--- src/rtl/pipelined_signed_addsub.sv ---
// Pipelined signed adder/subtractor: CHUNK-bit ripple slices, one register per slice, skewed operands.
// Optional macro SATURATE_EN clamps SUM on signed overflow in the final slice.
module pipelined_signed_addsub #(
  parameter int WIDTH = 16,
  parameter int CHUNK = 4
) (
  input  logic             clk,
  input  logic             rst,
  input  logic             in_valid,
  output logic             in_ready,
  input  logic [WIDTH-1:0] a,
  input  logic [WIDTH-1:0] b,
  input  logic             sub,
  input  logic             c_in,
  output logic             out_valid,
  input  logic             out_ready,
  output logic [WIDTH-1:0] sum,
  output logic             carry,
  output logic             overflow,
  output logic             ovf_sticky,
  input  logic             ovf_clr
);

  localparam int STAGES = WIDTH / CHUNK;

  logic advance;

  assign in_ready = !out_valid || out_ready;
  assign advance  = in_ready;

  // Operand capture: B is inverted and carry-in forced for subtraction here.
  logic             in_v_q;
  logic             in_c_q;
  logic [WIDTH-1:0] in_a_q;
  logic [WIDTH-1:0] in_b_q;

  always_ff @(posedge clk or posedge rst) begin
    if (rst) begin
      in_v_q <= 1'b0;
      in_c_q <= 1'b0;
      in_a_q <= '0;
      in_b_q <= '0;
    end else if (advance) begin
      in_v_q <= in_valid;
      if (in_valid) begin
        in_a_q <= a;
        in_b_q <= sub ? ~b : b;
        in_c_q <= sub | c_in;
      end
    end
  end

  // Slice k consumes the low chunk of what is left of the operands and passes the rest upward.
  for (genvar k = 0; k < STAGES - 1; k++) begin : g_slice
    localparam int IW = WIDTH - k * CHUNK;
    localparam int SW = (k + 1) * CHUNK;

    logic [IW-1:0]       a_i;
    logic [IW-1:0]       b_i;
    logic                v_i;
    logic                c_i;
    logic [CHUNK:0]      part;
    logic [SW-1:0]       s_next;
    logic                v_q;
    logic                c_q;
    logic [IW-CHUNK-1:0] a_q;
    logic [IW-CHUNK-1:0] b_q;
    logic [SW-1:0]       s_q;

    if (k == 0) begin : g_src
      assign a_i    = in_a_q;
      assign b_i    = in_b_q;
      assign v_i    = in_v_q;
      assign c_i    = in_c_q;
      assign s_next = part[CHUNK-1:0];
    end else begin : g_src
      assign a_i    = g_slice[k-1].a_q;
      assign b_i    = g_slice[k-1].b_q;
      assign v_i    = g_slice[k-1].v_q;
      assign c_i    = g_slice[k-1].c_q;
      assign s_next = {part[CHUNK-1:0], g_slice[k-1].s_q};
    end

    assign part = {1'b0, a_i[CHUNK-1:0]} + {1'b0, b_i[CHUNK-1:0]} + {{CHUNK{1'b0}}, c_i};

    always_ff @(posedge clk or posedge rst) begin
      if (rst) begin
        v_q <= 1'b0;
        c_q <= 1'b0;
        a_q <= '0;
        b_q <= '0;
        s_q <= '0;
      end else if (advance) begin
        v_q <= v_i;
        c_q <= part[CHUNK];
        a_q <= a_i[IW-1:CHUNK];
        b_q <= b_i[IW-1:CHUNK];
        s_q <= s_next;
      end
    end
  end

  logic [CHUNK-1:0] a_l;
  logic [CHUNK-1:0] b_l;
  logic             v_l;
  logic             c_l;
  logic [CHUNK:0]   part_l;
  logic [WIDTH-1:0] raw_sum;
  logic [WIDTH-1:0] sum_l;
  logic             ovf_l;

  if (STAGES == 1) begin : g_last
    assign a_l     = in_a_q;
    assign b_l     = in_b_q;
    assign v_l     = in_v_q;
    assign c_l     = in_c_q;
    assign raw_sum = part_l[CHUNK-1:0];
  end else begin : g_last
    assign a_l     = g_slice[STAGES-2].a_q;
    assign b_l     = g_slice[STAGES-2].b_q;
    assign v_l     = g_slice[STAGES-2].v_q;
    assign c_l     = g_slice[STAGES-2].c_q;
    assign raw_sum = {part_l[CHUNK-1:0], g_slice[STAGES-2].s_q};
  end

  assign part_l = {1'b0, a_l} + {1'b0, b_l} + {{CHUNK{1'b0}}, c_l};
  assign ovf_l  = (a_l[CHUNK-1] == b_l[CHUNK-1]) && (part_l[CHUNK-1] != a_l[CHUNK-1]);

`ifdef SATURATE_EN
  // Clamp direction follows the sign of A, which equals the sign of the true result on overflow.
  assign sum_l = !ovf_l ? raw_sum :
                 a_l[CHUNK-1] ? {1'b1, {(WIDTH-1){1'b0}}} : {1'b0, {(WIDTH-1){1'b1}}};
`else
  assign sum_l = raw_sum;
`endif

  always_ff @(posedge clk or posedge rst) begin
    if (rst) begin
      out_valid <= 1'b0;
      sum       <= '0;
      carry     <= 1'b0;
      overflow  <= 1'b0;
    end else if (advance) begin
      out_valid <= v_l;
      if (v_l) begin
        sum      <= sum_l;
        carry    <= part_l[CHUNK];
        overflow <= ovf_l;
      end
    end
  end

  always_ff @(posedge clk or posedge rst) begin
    if (rst) begin
      ovf_sticky <= 1'b0;
    end else if (out_valid && out_ready && overflow) begin
      ovf_sticky <= 1'b1;
    end else if (ovf_clr) begin
      ovf_sticky <= 1'b0;
    end
  end

endmodule

--- config.mk ---
export PLATFORM = ihp-sg13g2
export DESIGN_NAME = pipelined_signed_addsub
export DESIGN_NICKNAME = d
export VERILOG_FILES = /design/src/rtl/pipelined_signed_addsub.sv
export SDC_FILE = /design/constraint.sdc
export NUM_CORES = 1
export LEC_CHECK = 0
export BUFFER_PORTS_ARGS = -buffer_cell sg13g2_buf_2
export CAP_MARGIN = 10
export CORE_MARGIN = 22
export CORE_UTILIZATION = 50
export CTS_BUF_LIST = sg13g2_buf_4
export CTS_CLUSTER_DIAMETER = 80
export DETAILED_ROUTE_END_ITERATION = 10
export PLACE_DENSITY = 0.72
export RECOVER_POWER = 100
export SLEW_MARGIN = 10
export SYNTH_ARGS = -nofsm -noshare
export SYNTH_HDL_FRONTEND = slang
export SYNTH_SLANG_ARGS = --single-unit
--- constraint.sdc ---
create_clock -name clk -period 8 [get_ports clk]
set_clock_uncertainty 0.1 [all_clocks]
set_input_delay 1.2 -clock clk [delete_from_list [all_inputs] [get_ports clk]]
set_output_delay 1.2 -clock clk [all_outputs]
set_load 0.02 [all_outputs]
[Yosys cells after proc, flatten, opt, wreduce, memory -nomap -nowiden]
Cells that the tools add are included.
Storage, ports and cells
  register bits: 132
  input port bits: 39
  output and inout bits: 21
  word-level logic and storage cells: 47
Operators by class
  add/sub/neg operators: 8
  eq/ne operators: 2
  muxes and demuxes: 3
  bitwise logic cells: 2
  reduce and logical (&&, ||, !) cells: 8
Operators with widths (count)
  $add A4 B4 Y5: 4
  $add A5 B1 Y5: 4
  $mux W16: 1
  $not A16 Y16: 1
  $reduce_and A2 Y1: 2
  $logic_and A1 B1 Y1: 3
  $mux W1: 2
  $reduce_bool A2 Y1: 1
  $eq A1 B1 Y1: 1
  $logic_not A1 Y1: 1
  $logic_or A1 B1 Y1: 1
  $ne A1 B1 Y1: 1
  $or A1 B1 Y1: 1

[Logic depth before layout (Yosys ltp)]
Gate-level depths: netlist of run 1.
  word-level depth: 4
  depth in mapped cells: 8
  depth with buffers taken out: 6

[Worst setup path before layout of run 1]
OpenSTA, ideal clock, no wires.
  kind: input -> output
  from: in out_ready
  to: out in_ready
  arrival time: 1.603 ns
  required time: 6.700 ns
  path slack: 5.097 ns
  stages on the path: 5
  path buffers: 3
  cells stage by stage: nor2b_1 > buf_4 > inv_4 > buf_4 > buf_4
Between the ends
  longest elaborated chain between the ends: 1
Ends and longest elaborated chain
  start, declared: RTL line 16  | input logic out_ready,
  $logic_or A1 B1 Y1: RTL line 28  | assign in_ready = !out_valid || out_ready;
  end, declared: RTL line 10  | output logic in_ready,
No other way between the ends.

[Final worst setup path of run 1]
Ends and elaborated chain as after synthesis.

==> results of run 1 <==
==> power breakdown <==
group | internal (mW) | switching, mW
sequential | 1.30 | 0.135
combinational | 0.305 | 0.253
clock | 0.224 | 0.166
==> critical path: cells and delay by family <==
family                 cells  cell delay (ps)
buffers and inverters      3              400
AND/OR/NAND/NOR            1              170
==> per-layer routing <==
| layer | up-vias | share of wire | GRT usage |
|---|---|---|---|
| Metal1 | 1951 | - | - |
| Metal2 | 1537 | 0.53 | 0.143 |
| Metal3 | 29 | 0.46 | 0.0973 |
| Metal4 | 0 | 0.011 | 0 |
| Metal5 | - | 0 | 0 |
==> stage by stage <==
step	util	instances	hold slack, ps	cell area (sq um)
2_1_floorplan	-	457	162	10600
3_3_place_gp	0.533	542	171	11100
3_5_place_dp	0.533	542	177	11100
4_1_cts	0.569	595	187	11800
5_1_grt	0.566	595	199	11800
6_report	0.566	595	180	11800
==> registers in the layout, indices dropped and copies added, names as in the netlist, 4 cells and up <==
signal / cells
a_l: 4
b_l: 4
g_slice.a_i: 16
g_slice.a_q: 20
g_slice.b_i: 16
g_slice.b_q: 20
g_slice.s_q: 24
sum: 16
==> cells in the final DEF, fill, tap and decap left out, drive strengths merged, types with 6 or more instances in the layout <==
| master | n |
|---|---|
| or2 | 8 |
| a22oi | 6 |
| nand2 | 48 |
| xnor2 | 34 |
| mux2 | 90 |
| xor2 | 12 |
| o21ai | 52 |
| buf | 157 |
| dfrbpq | 132 |
| inv | 14 |
| nor2 | 13 |
| a21oi | 14 |
==> logic make-up (layout without fill, tap and decap cells) <==
kind of cell / after synthesis / in the layout / share of synthesized area
AOI/OAI and AO/OA: 75 / 75 / 0.0692
xor gates and xnor gates: 46 / 46 / 0.0632
buffers and inverters: 33 / 171 / 0.0400
DFF: 132 / 132 / 0.612
muxes: 90 / 90 / 0.155
and+or+nand+nor: 81 / 81 / 0.0608
==> final cells by class <==
cell class	count	area [sq um]
Multi-Input combinational cell	292	3670
Inverter	10	68.9
Clock buffer	49	711
Fill cell	1077	9030
Sequential cell	132	6470
Timing Repair Buffer	108	851
Clock inverter	4	21.8
==> worst paths after layout <==
check / startpoint / to / slack [ps] / depth (start not counted)
min: sum[15] / sum[15] / 180 / 2
max in group asynchronous: rst / g_slice[0].b_i[4] / 5740 / 6
min in group asynchronous: rst / sum[3] / 1090 / 2
max reg2reg: out_valid / g_slice[0].a_i[11] / 6340 / 7
max: out_ready / in_ready / 4930 / 4
min reg2reg: sum[15] / sum[15] / 180 / 2
==> out/results.txt, run 1 <==
status: complete, but fails checks
failing checks: max-fanout violations
Total Wirelength: 15100 microns
crit start category: input pin
dpl hpwl: 11300 microns
antenna violations before repair: 0
Num Clock Sinks: 132
hold_buf cts: 0
Worst EP required: 6700 ps
YS warnings: 1
Synth top cells by count: dfrbpq_1 (132), mux2_1 (90), o21ai_1 (52), nand2_1 (47), xnor2_1 (34)
post-synthesis area per instance: 23.1 sq um
Die Height: 189 microns
Critical Path End Type: output port
Synth top area share: 0.612
pins over their fanout limit: 1
pre-CTS setup slack: 5000 ps
first-pass GRT wire length: 24300 microns
Pre-antenna DRT Iters: 4
via count: 3517
hold crit path type: reg2reg
worst path cell trace: buf_1 > nor2b_1 > inv_1 > buf_1
Die Wd: 189 microns
Peak VDD IR: 1.31 mV
largest net degree at the start of global routing: 17
Worst-Skew Late Latency: 380 ps
synth top area cells: dfrbpq_1 (61%), mux2_1 (15%), xnor2_1 (4.7%), o21ai_1 (4.5%), nand2_1 (3.2%)
Starting Density: 0.507
layout overhead on the synthesized area: 11.6%
All-Layer GR Usage: 0.0587
area leader, netlist: dfrbpq_1
CTS H-tree lvls: 5
fin nets: 632
Yosys reg bits: 132
Remaining DRCs: 0
clk buf depth: 3
Most used DFF post-synth: dfrbpq_1
final hold violations: 0
GR Overflow Total: 0
final period utilization: 0.383
syn_nets: 496
LEAKAGE: 639 nW
num rows: 38
clock-pin slew on the worst setup and hold paths: 30 ps
postcts setup bufs: 0
die area: 0.0359 sq mm
count leader, synth: dfrbpq_1
TritonCTS buffer count: 49
Via density: 5.91
Mapped Cells: 457
DR WL Metal4: 159 microns
Post-CTS Resized: 0
worst-margin pin slew: 239 ps
Antenna diodes: 0
PwrDens: 202 mW/mm^2
Port Buffers: 59
share of post-route cells with drive strength above 1: 0.163
Placer Congestion: 0.528
num tapcells: 0
sequential fraction of the synthesis area: 0.612
Netlist cell types: 29
Slowest-stage cell, CP: inv_1
RSZ-0062 raised after global routing: no
Setup TNS: 0 ps
clock tree from TritonCTS: built
Final Critical Period: 3070 ps
core area: 0.0208 sq mm
I/O pin cnt: 60
DRT iter0 DRCs: 122
Metal2 WL: 7940 microns
Fmax: 0.326 GHz
Synth Cell Area: 0.0106 sq mm
post-route setup slack: 4930 ps
DR WL/cell: 25.4 microns
max incr delay on CP: 180 ps
Metal3 WL: 7010 microns
Root Driver: buf_4
maximum capacitance violations: 0
worst-path maximum fanout: 6
Pins Over Slew Limit: 0
max_slew headroom: 0.905
post-route ant nets: 0
Setup violations, final: 0
CP arrival: 1770 ps
critical path class: in2out
vias in the first global route: 3895
Critical Path Most Common Cell: buf_1
total power: 2.38 mW
Power figures use the tool's default switching activity.
==> run 2: changes to the inputs <==
==> constraint.sdc (replaced) <==
create_clock -name clk -period 3.1 [get_ports clk]
set_clock_uncertainty 0.1 [all_clocks]
set_input_delay 0.465 -clock clk [delete_from_list [all_inputs] [get_ports clk]]
set_output_delay 0.465 -clock clk [all_outputs]
set_load 0.02 [all_outputs]
==> run 2 against run 1 <==
  * Critical path type is now reg2reg
  * First-iteration DRC count is 9.8% lower
  * Routed wire length fell by 1.4%
  * Final area barely moved
  * Critical endpoint is now g_slice[0].b_q[5]
  * Setup slack got worse by 3700 ps
  * Largest power group unchanged
  * The run still ends with max-fanout violations unresolved
  * Power grew to 2.6 times the previous value
  * Non-clock buffer count unchanged
  * Largest cell class unchanged
  * Die area unchanged
  * Worst hold slack got worse by 37 ps
  * Sequential share of layout area is essentially flat
  * Critical path depth grew 5
==> out/results.txt, run 2 (synthesized netlist as in run 1, its figures left out) <==
CTS H-tree lvls: 5 (unchanged)
FILL cells: 1100 (was 1077)
fin nets: 632 (unchanged)
Worst EP required: 3250 ps (was 6700 ps)
Top Registers: g_slice.s_q x24, g_slice.a_q x20, g_slice.b_q x20 (unchanged)
largest net degree at the start of global routing: 17 (unchanged)
worst hold slack: 143 ps (was 180 ps)
post-route ant nets: 0 (unchanged)
via count: 3491 (was 3517)
pins over their fanout limit: 1 (unchanged)
layout overhead on the synthesized area: 11.5% (was 11.6%)
hold crit path type: in2reg (was reg2reg)
Die Height: 189 microns (unchanged)
dpl hpwl: 11300 microns (about the same)
worst-margin pin slew: 353 ps (was 239 ps)
Worst-Skew Late Latency: 380 ps (about the same)
most frequent cells in the layout: dfrbpq_1 (132), mux2_1 (90), buf_1 (70), o21ai_1 (52), buf_4 (49) (was dfrbpq_1 (132), mux2_1 (90), buf_1 (71), o21ai_1 (52), buf_4 (49))
failing checks: max-fanout violations (unchanged)
Pre-antenna DRT Iters: 4 (unchanged)
vias in the first global route: 3901 (was 3895)
Top reg by flops: g_slice.s_q (unchanged)
GR Overflow Total: 0 (unchanged)
die area: 0.0359 sq mm (unchanged)
LEAKAGE: 635 nW (was 639 nW)
P_sw: 1.42 mW (was 0.554 mW)
Slowest-stage cell, CP: buf_1 (was inv_1)
All-Layer GR Usage: 0.0588 (was 0.0587)
FF+latch area: 0.00647 sq mm (unchanged)
critical path class: reg2reg (was in2out)
max FFs per register: 24 (unchanged)
maximum capacitance violations: 0 (unchanged)
Placer Congestion: 0.529 (was 0.528)
Comb pwr share: 0.233 (was 0.234)
Num Clock Sinks: 132 (unchanged)
Pins Over Slew Limit: 0 (unchanged)
Remaining DRCs: 0 (unchanged)
power share of the sequential group: 0.603 (was 0.602)
clock-pin slew on the worst setup and hold paths: 40 ps (was 30 ps)
Switching Share: 0.231 (was 0.233)
DR WL/cell: 25.0 microns (was 25.4 microns)
share of post-route cells with drive strength above 1: 0.161 (was 0.163)
RSZ-0062 raised after global routing: no (unchanged)
CP arrival: 2050 ps (was 1770 ps)
Peak VDD IR: 4.36 mV (was 1.31 mV)
Starting Density: 0.507 (unchanged)
Critical Path End Type: register (was output port)
first-pass GRT wire length: 24600 microns (was 24300 microns)
status: complete, but fails checks (unchanged)
max_slew headroom: 0.859 (was 0.905)
antenna violations before repair: 0 (unchanged)
Pint: 4.71 mW (was 1.83 mW)
final period utilization: 0.613
core area: 0.0208 sq mm (unchanged)
Root Driver: buf_4 (unchanged)
Die Wd: 189 microns (unchanged)
num rows: 38 (unchanged)
crit start category: register (was input pin)
I/O pin cnt: 60 (unchanged)
Antenna diodes: 0 (unchanged)
clock tree from TritonCTS: built (unchanged)
Critical Path Most Common Cell: buf_1 (unchanged)
postcts setup bufs: 0 (unchanged)
Setup violations, final: 0 (unchanged)
Metal3 WL: 6860 microns (was 7010 microns)
Via density: 5.87 (was 5.91)
final hold violations: 0 (unchanged)
Metal2 WL: 7890 microns (was 7940 microns)
DR WL Metal4: 133 microns (was 159 microns)
worst-path maximum fanout: 8 (was 6)
non-filler cells, final: 595 (unchanged)
Fmax: 0.527 GHz
clk buf depth: 3 (unchanged)
worst path cell trace: nor2b_1 > inv_4 > buf_1 > buf_1 > buf_1 > buf_1 > buf_1 > buf_1 > mux2_1 (was buf_1 > nor2b_1 > inv_1 > buf_1)
Total Wirelength: 14900 microns (was 15100 microns)
Final Critical Period: 1900 ps
Port Buffers: 59 (unchanged)
commonest non-fill, non-tap cell in the layout: dfrbpq_1 (unchanged)
num tapcells: 0 (unchanged)
TritonCTS buffer count: 49 (unchanged)
max incr delay on CP: 240 ps (was 180 ps)
DRT iter0 DRCs: 110 (was 122)
Setup TNS: 0 ps (unchanged)
clock power share: 0.163 (was 0.164)
PwrDens: 520 mW/mm^2 (was 202 mW/mm^2)
multi-input logic area: 0.00366 sq mm (was 0.00367 sq mm)
Post-CTS Resized: 0 (unchanged)
Placed Cells: 542 (unchanged)
hold_buf cts: 0 (unchanged)
==> run 2: cell types whose count changed in the layout (fill, tap and decap cells not counted) <==
cell / delta
inv_4: +1
inv_1: -1
nor2_2: -1
a21oi_1: +2
nor2_1: +1
buf_1: -1
a21oi_2: -2
buf_2: +1
==> run 2: cell type report <==
type,instances,share of cell area
Timing Repair Buffer,108,0.0724
Sequential cell,132,0.549
Clock inverter,4,0.00185
Clock buffer,49,0.0604
Inverter,10,0.00631
Multi-Input combinational cell,292,0.310
==> run 2: final timing paths <==
check / start / to / slack, ps / cells after the start
max in group asynchronous: rst / g_slice[0].a_i[9] / 1800 / 5
hold reg to reg: g_slice[0].b_i[6] / g_slice[0].b_i[6] / 180 / 2
hold / removal: ovf_clr / ovf_sticky / 140 / 2
min in group asynchronous: rst / g_slice[2].s_q[3] / 310 / 2
setup / recovery: out_valid / g_slice[0].b_q[5] / 1200 / 9
setup reg to reg: out_valid / g_slice[0].b_q[5] / 1200 / 9
==> run 2: metrics by stage <==
| stage | setup WS, ps | utilization | power [mW] | instance area [sq um] |
|---|---|---|---|---|
| floorplan | 71.4 | - | 4.87 | 10600 |
| global placement | 948 | 0.533 | 5.14 | 11100 |
| detailed placement | 874 | 0.533 | 5.21 | 11100 |
| CTS | 1180 | 0.569 | 6.22 | 11800 |
| global route | 1060 | 0.566 | 6.46 | 11800 |
| finish | 1200 | 0.566 | 6.13 | 11800 |
==> run 2: power groups by stage <==
| stage | clock (mW) | sequential, mW | combinational [mW] |
|---|---|---|---|
| 6_report | 1.00 | 3.70 | 1.43 |
| 5_1_grt | 1.10 | 3.78 | 1.58 |
| 4_1_cts | 1.02 | 3.72 | 1.48 |
| 3_5_place_dp | 0 | 3.74 | 1.47 |
| 3_3_place_gp | 0 | 3.71 | 1.42 |
| 2_1_floorplan | 0 | 3.70 | 1.18 |
==> run 2: layer usage <==
| layer | GRT usage | up-vias | part of all wire |
|---|---|---|---|
| Metal3 | 0.0966 | 16 | 0.46 |
| Metal4 | 0 | 2 | 0.0089 |
| Metal1 | - | 1954 | - |
| Metal5 | 0 | - | 0.0010 |
| Metal2 | 0.144 | 1519 | 0.53 |
==> run 2: critical path: cells and delay by family, from the launching register on <==
kind,cells,cell delay [ps]
buffers and inverters,7,1180
flip-flops,1,180
multiplexers,1,200
AND/OR/NAND/NOR,1,110
